==> config.mk <==
export PLATFORM = ihp-sg13g2
export DESIGN_NAME = memory_stage
export DESIGN_NICKNAME = d
export VERILOG_FILES = /design/src/rtl/memory_stage_pkg.sv /design/src/rtl/memory_stage_req_gen.sv /design/src/rtl/memory_stage.sv
export SDC_FILE = /design/constraint.sdc
export NUM_CORES = 1
export LEC_CHECK = 0
export BUFFER_PORTS_ARGS = -buffer_cell sg13g2_buf_1
export CAP_MARGIN = 0
export CORE_MARGIN = 20
export CORE_UTILIZATION = 47
export DETAILED_ROUTE_END_ITERATION = 10
export PLACE_DENSITY = 0.85
export SLEW_MARGIN = 25
export SYNTH_ARGS = -nofsm -noshare
export SYNTH_HDL_FRONTEND = slang
export SYNTH_SLANG_ARGS = --single-unit
==> constraint.sdc <==
create_clock -name clk -period 1.8 [get_ports clk]
set_clock_uncertainty 0.2 [all_clocks]
set_input_delay 0.27 -clock clk [delete_from_list [all_inputs] [get_ports clk]]
set_output_delay 0.27 -clock clk [all_outputs]
set_load 0.03 [all_outputs]
==> src/rtl/memory_stage_pkg.sv <==
// Shared types for the memory stage: pipeline records,
// data-bus request/response, status codes and FSM states.
package memory_stage_pkg;

  typedef logic [2:0] stat_t;
  localparam stat_t STAT_AOK  = 3'd0;
  localparam stat_t STAT_HLT  = 3'd1;
  localparam stat_t STAT_INS  = 3'd2;
  localparam stat_t STAT_ADEL = 3'd3;
  localparam stat_t STAT_ADES = 3'd4;

  localparam logic [5:0] OP_ADDIU = 6'h09;
  localparam logic [5:0] OP_LW    = 6'h23;
  localparam logic [5:0] OP_SW    = 6'h2b;

  typedef logic [1:0] msize_t;
  localparam msize_t MSIZE1 = 2'd0;
  localparam msize_t MSIZE2 = 2'd1;
  localparam msize_t MSIZE4 = 2'd2;

  typedef struct packed {
    logic [31:0] valE;
    logic [31:0] valA;
    logic [4:0]  dstE;
    logic [4:0]  dstM;
    logic [5:0]  opcode;
    logic [5:0]  funct;
    stat_t       stat;
    logic [31:0] pc;
  } plr_m_t;

  typedef struct packed {
    logic [31:0] valE;
    logic [31:0] valM;
    logic [4:0]  dstE;
    logic [4:0]  dstM;
    stat_t       stat;
    logic [31:0] pc;
  } plr_w_t;

  typedef struct packed {
    logic        valid;
    logic [31:0] addr;
    msize_t      size;
    logic [3:0]  strobe;
    logic [31:0] data;
  } dbus_req_t;

  typedef struct packed {
    logic        addr_ok;
    logic        data_ok;
    logic [31:0] data;
  } dbus_resp_t;

  typedef enum logic [1:0] {
    IDLE, ADDR, DATA, HOLD
  } ms_state_t;

  function automatic logic is_mem_op(
    input logic [5:0] op
  );
    return (op == OP_LW) || (op == OP_SW);
  endfunction

endpackage

==> src/rtl/memory_stage_req_gen.sv <==
// Combinational translation of an execute record into a
// data-bus request plus a word-misalignment flag.
import memory_stage_pkg::*;

module mem_req_gen #(
  parameter bit ALIGN_CHECK = 1'b1
) (
  input  logic [31:0] vale_i,
  input  logic [31:0] vala_i,
  input  logic [5:0]  opcode_i,
  output dbus_req_t   req_o,
  output logic        misalign_o
);

  logic mem;
  logic sw;

  always_comb begin
    mem = is_mem_op(opcode_i);
    sw  = (opcode_i == OP_SW);
    misalign_o = ALIGN_CHECK && mem &&
                 (vale_i[1:0] != 2'b00);
    req_o        = '0;
    req_o.valid  = mem & ~misalign_o;
    // Without the check the low bits are simply dropped
    req_o.addr   = ALIGN_CHECK ? vale_i
                 : {vale_i[31:2], 2'b00};
    req_o.size   = MSIZE4;
    req_o.strobe = sw ? 4'hF : 4'h0;
    req_o.data   = sw ? vala_i : '0;
  end

endmodule

==> src/rtl/memory_stage.sv <==
// Memory stage: accepts plr_m, runs the LW/SW bus
// transaction and presents plr_w to writeback.
import memory_stage_pkg::*;

module memory_stage #(
  parameter bit ALIGN_CHECK = 1'b1
) (
  input  logic       clk,
  input  logic       resetn,
  input  logic       in_valid,
  output logic       in_ready,
  input  plr_m_t     r_m,
  output dbus_req_t  dreq,
  input  dbus_resp_t dresp,
  output logic       out_valid,
  input  logic       out_ready,
  output plr_w_t     r_w
);

  ms_state_t state_q, state_d;
  plr_w_t    r_w_q;
  dbus_req_t dreq_q;
  dbus_req_t req_w;
  logic      lw_q;
  logic      misalign;
  logic      aerr;
  logic      go_bus;
  logic      accept;
  logic      data_done;
  logic      unused_funct;

  mem_req_gen #(
    .ALIGN_CHECK(ALIGN_CHECK)
  ) u_req (
    .vale_i    (r_m.valE),
    .vala_i    (r_m.valA),
    .opcode_i  (r_m.opcode),
    .req_o     (req_w),
    .misalign_o(misalign)
  );

  assign unused_funct = ^r_m.funct;

  // An earlier exception keeps its own status
  assign aerr   = misalign & (r_m.stat == STAT_AOK);
  assign go_bus = req_w.valid & (r_m.stat == STAT_AOK);

  always_comb begin
    in_ready = (state_q == IDLE) |
               ((state_q == HOLD) & out_ready);
    accept = in_valid & in_ready;
    data_done = dresp.data_ok &
                ((state_q == DATA) |
                 ((state_q == ADDR) & dresp.addr_ok));
    state_d = state_q;
    unique case (state_q)
      IDLE: if (accept)
              state_d = go_bus ? ADDR : HOLD;
      ADDR: if (dresp.addr_ok)
              state_d = dresp.data_ok ? HOLD : DATA;
      DATA: if (dresp.data_ok)
              state_d = HOLD;
      HOLD: if (out_ready)
              state_d = !accept ? IDLE
                      : go_bus  ? ADDR : HOLD;
      default: state_d = IDLE;
    endcase
  end

  always_ff @(posedge clk or negedge resetn) begin
    if (!resetn) begin
      state_q <= IDLE;
      r_w_q   <= '0;
      dreq_q  <= '0;
      lw_q    <= 1'b0;
    end else begin
      state_q <= state_d;
      if (accept) begin
        r_w_q.valE <= r_m.valE;
        r_w_q.valM <= '0;
        r_w_q.pc   <= r_m.pc;
        r_w_q.dstE <= aerr ? '0 : r_m.dstE;
        r_w_q.dstM <= aerr ? '0 : r_m.dstM;
        r_w_q.stat <= !aerr ? r_m.stat
                    : (r_m.opcode == OP_LW)
                    ? STAT_ADEL : STAT_ADES;
        dreq_q       <= req_w;
        dreq_q.valid <= go_bus;
        lw_q         <= (r_m.opcode == OP_LW);
      end
      if ((state_q == ADDR) && dresp.addr_ok)
        dreq_q.valid <= 1'b0;
      if (data_done)
        r_w_q.valM <= lw_q ? dresp.data : '0;
    end
  end

  assign dreq      = dreq_q;
  assign r_w       = r_w_q;
  assign out_valid = (state_q == HOLD);

endmodule

==> results of run 1 <==
stage by stage:
step	hold slack (ns)	cell area, µm²	power (mW)	worst slack [ns]	utilization
6_report	0.0336	17400	13.4	0.0793	0.772
2_1_floorplan	0.0913	11100	8.26	0.497	-
4_1_cts	0.00426	17400	13.3	0.124	0.771
3_5_place_dp	0.0750	13400	9.29	0.200	0.595
3_3_place_gp	0.0699	13400	9.20	0.216	0.595
5_1_grt	0.0420	17400	13.8	0.00669	0.772
per-layer routing:
layer,global-route usage,up-vias
Metal3,0.169,244
Metal5,0,-
Metal4,0.00782,0
Metal2,0.309,2845
Metal1,-,2941
power breakdown:
group / total (mW) / internal [mW] / switching, mW
clock network: 3.80 / 2.65 / 1.15
registers: 6.06 / 5.67 / 0.394
logic: 3.54 / 1.29 / 2.25
registers in the layout, indices dropped and copies added, names as in the netlist:
register / count
dreq: 67
state_q: 2
lw_q: 1
r_w: 77
area by class of cell:
| type | instances | area, µm² | area share |
|---|---|---|---|
| repair buffers | 548 | 5390 | 0.309 |
| inverters | 81 | 441 | 0.0253 |
| clock buffers | 49 | 1500 | 0.0863 |
| tie cells | 1 | 7.26 | 0.000416 |
| multi-input cells | 257 | 2820 | 0.162 |
| clock inverters | 13 | 70.8 | 0.00406 |
| flip-flops and latches | 147 | 7200 | 0.413 |
synthesized netlist by cell type (2+ instances only):
cell / instances
nor2_1: 5
buf_8: 5
nor2b_1: 3
buf_2: 18
and2_1: 2
mux2_1: 65
nand3_1: 6
o21ai_1: 75
or2_1: 2
a21oi_1: 4
inv_1: 81
a22oi_1: 4
nand2b_1: 2
dfrbpq_1: 147
a21o_1: 5
buf_4: 2
buf_1: 38
nand3b_1: 2
nand2_1: 77
nor3_1: 2
worst max-delay path: cells and delay by family (launching register included):
| family | cells | cell delay (ns) |
|---|---|---|
| and+or+nand+nor | 2 | 0.22 |
| DFF | 1 | 0.23 |
| buffers and inverters | 3 | 0.67 |
| AOI/OAI and AO/OA | 2 | 0.27 |
what timing repair did:
action / 4_1_cts / 5_1_grt
endpoints found under the hold margin: 144 / 1
endpoints found under the setup margin: 0 / 1
setup buffers: 0 / 0
hold buffers: 147 / 1
gates resized for setup: 0 / 1
cells by family (layout without fill, tap and decap cells):
logic type | Yosys count | count (layout)
DFF | 147 | 147
muxes | 65 | 65
AOI/OAI and AO/OA | 89 | 89
and+or+nand+nor | 103 | 103
buffers and inverters | 144 | 691
other | 1 | 1
path summary, 6_finish.rpt:
path / start / endpoint / slack [ns] / cells after the start
worst max-delay path: state_q[0] / r_w[32] / 0.08 / 7
worst max register to register: state_q[0] / r_w[32] / 0.08 / 7
worst min register to register: dreq[12] / dreq[12] / 0.08 / 2
min in group asynchronous: resetn / r_w[46] / 0.07 / 2
max in group asynchronous: resetn / dreq[6] / 0.86 / 4
worst min-delay path: r_m[46] / dreq[70] / 0.03 / 4
==> impl_metrics.ini, run 1 <==
[yosys]
synth_xor_area_frac = 0
synth-compound-area-share = 0.0758
synth.mux.area_fraction = 0.107
syn_nets = 708
avgSynthCellArea_um2 = 20.1
yosys.area_share.simple = 0.0725
synthTopCellsByArea = dfrbpq_1 (65%), mux2_1 (11%), o21ai_1 (6.2%), nand2_1 (5.1%), inv_1 (4.0%)
synth_comb_area_leader = multiplexers
post_synth_num_cell_types = 24
netlist_instances = 549
synthFlopType = dfrbpq_1
synth_area_um2 = 11100
synth_top_area_frac = 0.651
ys_ff_latch = 147
ys_warn_count = 1
ys_seq_area_frac = 0.651
yosys.area.top_type = dfrbpq_1

[pwr]
leakage_nw = 512
irDropWorstVdd_uv = 7530
power_density_nw_per_um2 = 769

[setup_path]
worst_ep_required_time_ns = 1.84
cp_slowest_stage_delay_ns = 0.39
endpoint_kind = register
crit_fanout = 8
cp_slowest_cell = dlygate4sd3_1
crit_type = reg2reg
setup.worst_path.start_class = register
worstPathCellList = nand3_1 > a21o_2 > buf_2 > buf_1 > nor2_1 > a22oi_1 > dlygate4sd3_1
arrival_ns = 1.76

[cts]
worstSkewPairLatency_ns = 0.36
clk_pin_slew_ns = 0.03
cts.path.max_buffers = 3
cts.sinks = 147
cts_tree = built
ctsRootBufferMaster = buf_8
cts_buffers = 49
htree_levels = 5

[floorplanning]
num_rows = 39
die_w_um = 193
design.core.area_um2 = 22600
start_util = 0.490
die_height_um = 193
ios = 341
die-area_um2 = 37400
num_tap_cells = 0

[routing]
route.metal3.wl_um = 14000
drt_iter0_drc = 388
drcViolationCount = 0
ant_nets = 0
wl_metal2_um = 18400
wl_um = 34200
wl_metal4_um = 1720
drtPass1Iterations = 4
vias = 6030
top_layer_used = Metal4
wl_per_cell_um = 31.2
vias_per_cell = 5.50

[sta]
slew_viol_final = 0
setup_violations = 0
max-slew-margin-rel = 0.906
tightest_slew_ns = 0.236
fmax_ghz = 0.581
hold_viol = 0
grt_setup_unrepaired = false
drv_fanout = 1
setup_tns_ns = 0
period_share = 0.956
layout_min_cycle_time_ns = 1.72

[layout]
layout_common_cells = buf_1 (389), dlygate4sd3_1 (148), dfrbpq_1 (147)
diodes = 0
final_nets = 1244
fin_cells = 1096
area_growth_pct = 57.7
fillers = 785
final_common_cell = buf_1
final_layout_size_suffix_gt1_frac = 0.0557

[placement]
place.gp.congestion = 0.608
dp.cells = 886
port_buffers = 333
hpwl_um = 22700

[worst_hold_path]
min-delay-path-class = in2reg

[global_route]
grt_max_degree = 17
grt_pass1_vias = 6018
globalRouteOverflowTotal = 0
antenna_found_initial = 0
grtUsageTotal = 0.117
grt_pass1_wl_um = 48300

[status]
outcome = complete, but fails checks
failed_checks = max-fanout violations

[flow_run]
maxCapViolations = 0
(Power assumes the default switching activity.)
==> run 2: changes to the inputs <==
Settings changed: CORE_UTILIZATION 47 to 45, PLACE_DENSITY 0.85 to 0.82.
==> run 2 against run 1 <==
The flow still finishes with violations (max-fanout violations). Clock power about the same. Non-clock buffer count decreased by 1. Sequential share of layout area about the same. Cell area about the same. Worst setup slack improved by 0.031 ns. Global-route usage about the same. Largest cell class unchanged.
==> impl_metrics.ini, run 2 (same netlist as run 1, synthesis figures left out) <==
[global_route]
grtUsageTotal = 0.118
globalRouteOverflowTotal = 0
grt_pass1_vias = 6212
grt_pass1_wl_um = 50400
grt_max_degree = 17
antenna_found_initial = 0

[cts]
worstSkewPairLatency_ns = 0.36
cts.sinks = 147
cts_tree = built
htree_levels = 5
cts.path.max_buffers = 3
ctsRootBufferMaster = buf_8
clk_pin_slew_ns = 0.02
postCtsSetupRepairBufs = 0
cts_buffers = 49

[setup_path]
path_common_cell = buf_2
crit_fanout = 8
worstPathCellList = nand3_1 > a21o_2 > buf_2 > buf_2 > nor2_1 > a22oi_1 > dlygate4sd3_1
ff2ff_path_depth = 7
worst_ep_required_time_ns = 1.84
setup.worst_path.start_class = register
crit_type = reg2reg
cp_slowest_cell = dlygate4sd3_1
worst-path-buf-inv = 3
crit_cells = 7
r2r_setup_slack_ns = 0.11
cp_slowest_stage_delay_ns = 0.39
critical_path.top_delay_family = buffers and inverters
arrival_ns = 1.73
endpoint_kind = register

[placement]
dp.cells = 887
hpwl_um = 22600
port_buffers = 333
place_area_um2 = 13500
place.gp.congestion = 0.618

[pwr]
irDropWorstVdd_uv = 9090
power_density_nw_per_um2 = 769
clockPowerShare = 0.284
seqPwrFrac = 0.453
p_comb_frac = 0.264
net-switching-power_mw = 3.79
leakage_nw = 569
power.internal_mw = 9.61
swShare = 0.283

[sta]
holdWs_ns = 0.0214
setup_tns_ns = 0
tightest_slew_ns = 0.254
setup_violations = 0
drv_fanout = 1
grt_setup_unrepaired = false
hold_viol = 0
fmax_ghz = 0.592
period_share = 0.939
max-slew-margin-rel = 0.899
layout_min_cycle_time_ns = 1.69
slew_viol_final = 0

[worst_hold_path]
min-delay-path-class = in2reg
min_path_cells = 5

[layout]
seqCellArea_um2 = 7200
fin_cells = 1095
area_growth_pct = 57.7
layout.cell_area.non_filler_um2 = 17400
final_layout_size_suffix_gt1_frac = 0.0594
post-route-util = 0.737
final_nets = 1243
final_common_cell = buf_1
largest_reg_flops = 77
fillers = 914
diodes = 0
layout_common_cells = buf_1 (386), dfrbpq_1 (147), dlygate4sd3_1 (146)
multiInputGateArea_um2 = 2820

[routing]
wl_per_cell_um = 32.0
vias = 6088
route.metal3.wl_um = 14100
drt_iter0_drc = 405
top_layer_used = Metal4
drcViolationCount = 0
ant_nets = 0
wl_metal2_um = 18600
vias_per_cell = 5.56
wl_um = 35000
wl_metal4_um = 2370
drtPass1Iterations = 4

[flow_run]
maxCapViolations = 0

[status]
failed_checks = max-fanout violations
outcome = complete, but fails checks

[floorplanning]
start_util = 0.467
num_tap_cells = 0
num_rows = 40
die-area_um2 = 38700
design.core.area_um2 = 23700
die_height_um = 197
ios = 341
die_w_um = 197
run 2: changes by cell type in the layout (fill, tap and decap cells not counted), sizes merged:
cell | before | now
dlygate4sd3 | 148 | 146
buf | 449 | 450
run 2: worst min-delay path, delay by kind of cell:
| family | cells | cell delay (ns) |
|---|---|---|
| AOI/OAI and AO/OA | 1 | 0.06 |
| buffers and inverters | 2 | 0.14 |
| and+or+nand+nor | 2 | 0.08 |
run 2: cell type report:
cell class | instances | area share
flip-flops and latches | 147 | 0.413
repair buffers | 547 | 0.309
multi-input cells | 257 | 0.162
clock buffers | 49 | 0.0863
inverters | 81 | 0.0253
clock inverters | 13 | 0.00406
tie cells | 1 | 0.000416
run 2: metrics by stage:
stage	worst slack, ns	total power [mW]
3_5_place_dp	0.146	9.29
5_1_grt	0.0296	13.9
4_1_cts	0.0250	13.3
6_report	0.111	13.4
2_1_floorplan	0.497	8.26
3_3_place_gp	0.213	9.22
run 2: per-layer routing:
layer	vias up	GRT usage
Metal4	0	0.0141
Metal3	268	0.165
Metal1	2933	-
Metal2	2887	0.311
Metal5	-	0
run 2: repair_timing:
action,in CTS,in global routing
hold endpoints to repair,145,0
hold buffers,146,0
setup endpoints to repair,0,1
resized for setup,0,3
run 2: power groups by stage:
stage	Clock [mW]	Sequential, mW	Combinational, mW
after global routing	3.99	6.13	3.73
after detailed placement	0	6.04	3.25
after CTS	3.81	6.03	3.47
after global placement	0	6.02	3.19
final	3.80	6.07	3.53
after floorplan	0	6.79	1.47
run 2: final timing paths:
check | start | to
worst max-delay path | state_q[0] | r_w[34]
worst min-delay path | in_valid | dreq[70]
worst max register to register | state_q[0] | r_w[34]
worst min register to register | r_w[40] | r_w[40]
max in group asynchronous | resetn | dreq[1]
min in group asynchronous | resetn | r_w[35]
==> run 3: changes to the inputs <==
Settings changed: CORE_MARGIN 20 to default.
==> run 3 against run 2 <==
The run still ends with max-fanout violations unresolved. First-iteration DRC count rose by 24%. Non-clock buffer count grew 4. Via count grew 1.7%. Clock power is essentially flat. Worst hold slack worse by 0.0016 ns. Largest cell class unchanged. Critical endpoint unchanged. Final cell count rose by 0.37%.
==> impl_metrics.ini, run 3 (same netlist as run 1, synthesis figures left out) <==
[status]
outcome = complete, but fails checks
failed_checks = max-fanout violations

[global_route]
grtUsageTotal = 0.123
grt_max_degree = 17
grt_pass1_vias = 6063
grt_pass1_wl_um = 49500
antenna_found_initial = 0
globalRouteOverflowTotal = 0

[setup_path]
crit_type = reg2reg
arrival_ns = 1.74
crit_fanout = 8
cp_slowest_cell = dlygate4sd3_1
critical_path.top_delay_family = buffers and inverters
cp_slowest_stage_delay_ns = 0.39
worst_ep_required_time_ns = 1.84
worst-path-buf-inv = 3
endpoint_kind = register
setup.worst_path.start_class = register
worstPathCellList = nand3_1 > a21o_1 > buf_1 > buf_2 > nor2_1 > a22oi_1 > dlygate4sd3_1

[sta]
setup_violations = 0
period_share = 0.945
slew_viol_final = 0
fin_ws_ns = 0.0997
grt_setup_unrepaired = false
holdWs_ns = 0.0198
layout_min_cycle_time_ns = 1.70
hold_viol = 0
tightest_slew_ns = 0.240
drv_fanout = 1
fmax_ghz = 0.588
max-slew-margin-rel = 0.904

[floorplanning]
start_util = 0.456
num_rows = 41
die_height_um = 192
die_w_um = 192
die-area_um2 = 36800
design.core.area_um2 = 24300
ios = 341
num_tap_cells = 0

[layout]
final_nets = 1247
final_layout_size_suffix_gt1_frac = 0.0610
diodes = 0
layout_common_cells = buf_1 (388), dfrbpq_1 (147), dlygate4sd3_1 (146)
final_common_cell = buf_1
seqCellArea_um2 = 7200
multiInputGateArea_um2 = 2830
largest_reg_flops = 77
area_growth_pct = 57.9
fillers = 917

[cts]
cts.sinks = 147
ctsRootBufferMaster = buf_8
cts_tree = built
htree_levels = 5
worstSkewPairLatency_ns = 0.36
clk_pin_slew_ns = 0.02
cts.path.max_buffers = 3
cts_buffers = 49

[routing]
ant_nets = 0
drcViolationCount = 0
wl_um = 34500
vias = 6193
drtPass1Iterations = 5
vias_per_cell = 5.64
drt_iter0_drc = 501
wl_per_cell_um = 31.4

[placement]
hpwl_um = 21700
place.gp.congestion = 0.593
port_buffers = 333
dp_slack_ns = -0.0500

[pwr]
leakage_nw = 613
irDropWorstVdd_uv = 7590
total_power_mw = 13.4
power_density_nw_per_um2 = 766

[flow_run]
maxCapViolations = 0

[worst_hold_path]
min-delay-path-class = in2reg
==> run 3: final cells by class <==
type | count | share of cell area
clock buffers | 49 | 0.0862
flip-flops and latches | 147 | 0.412
tie cells | 1 | 0.000416
multi-input cells | 257 | 0.162
inverters | 81 | 0.0253
clock inverters | 13 | 0.00405
repair buffers | 551 | 0.310
==> run 3: timing repair <==
action	4_1_cts	5_1_grt
gates resized for setup	1	1
endpoints found under the setup margin	8	8
pin swaps	0	1
hold buffers	146	0
hold endpoints to repair	144	0
setup buffers	0	2
==> run 3: per-stage QoR <==
step,TNS [ns],std cells,cell area [µm²],util
2_1_floorplan,0,549,11100,-
3_3_place_gp,0,887,13500,0.555
3_5_place_dp,-0.252,889,13500,0.556
4_1_cts,0,1097,17400,0.719
5_1_grt,0,1099,17500,0.720
6_report,0,1099,17500,0.720
==> run 3: per-layer routing <==
metal   wire length [µm]  track usage
Metal5                 0            0
Metal4              2480       0.0172
Metal3             13400        0.165
Metal2             18700        0.328
==> run 3: worst paths after layout <==
path / startpoint / to / slack [ns] / depth (start not counted)
max: state_q[0] / r_w[34] / 0.1 / 7
min: out_ready / state_q[1] / 0.02 / 3
max reg2reg: state_q[0] / r_w[34] / 0.1 / 7
min reg2reg: dreq[10] / dreq[10] / 0.08 / 2
max in group asynchronous: resetn / dreq[62] / 0.86 / 3
min in group asynchronous: resetn / r_w[1] / 0.15 / 2
==> run 3: worst register-to-register path: cells and delay by family (launching register included) <==
kind	cells	stage delay [ns]
AO/OA/AOI/OAI	2	0.28
buffers and inverters	3	0.70
flip-flops	1	0.20
AND/OR/NAND/NOR	2	0.19
==> run 3: power breakdown <==
part / total (mW) / internal (mW) / switching, mW
Clock: 3.82 / 2.65 / 1.17
Combinational: 3.49 / 1.27 / 2.22
Sequential: 6.05 / 5.67 / 0.387
Total: 13.4 / 9.59 / 3.78
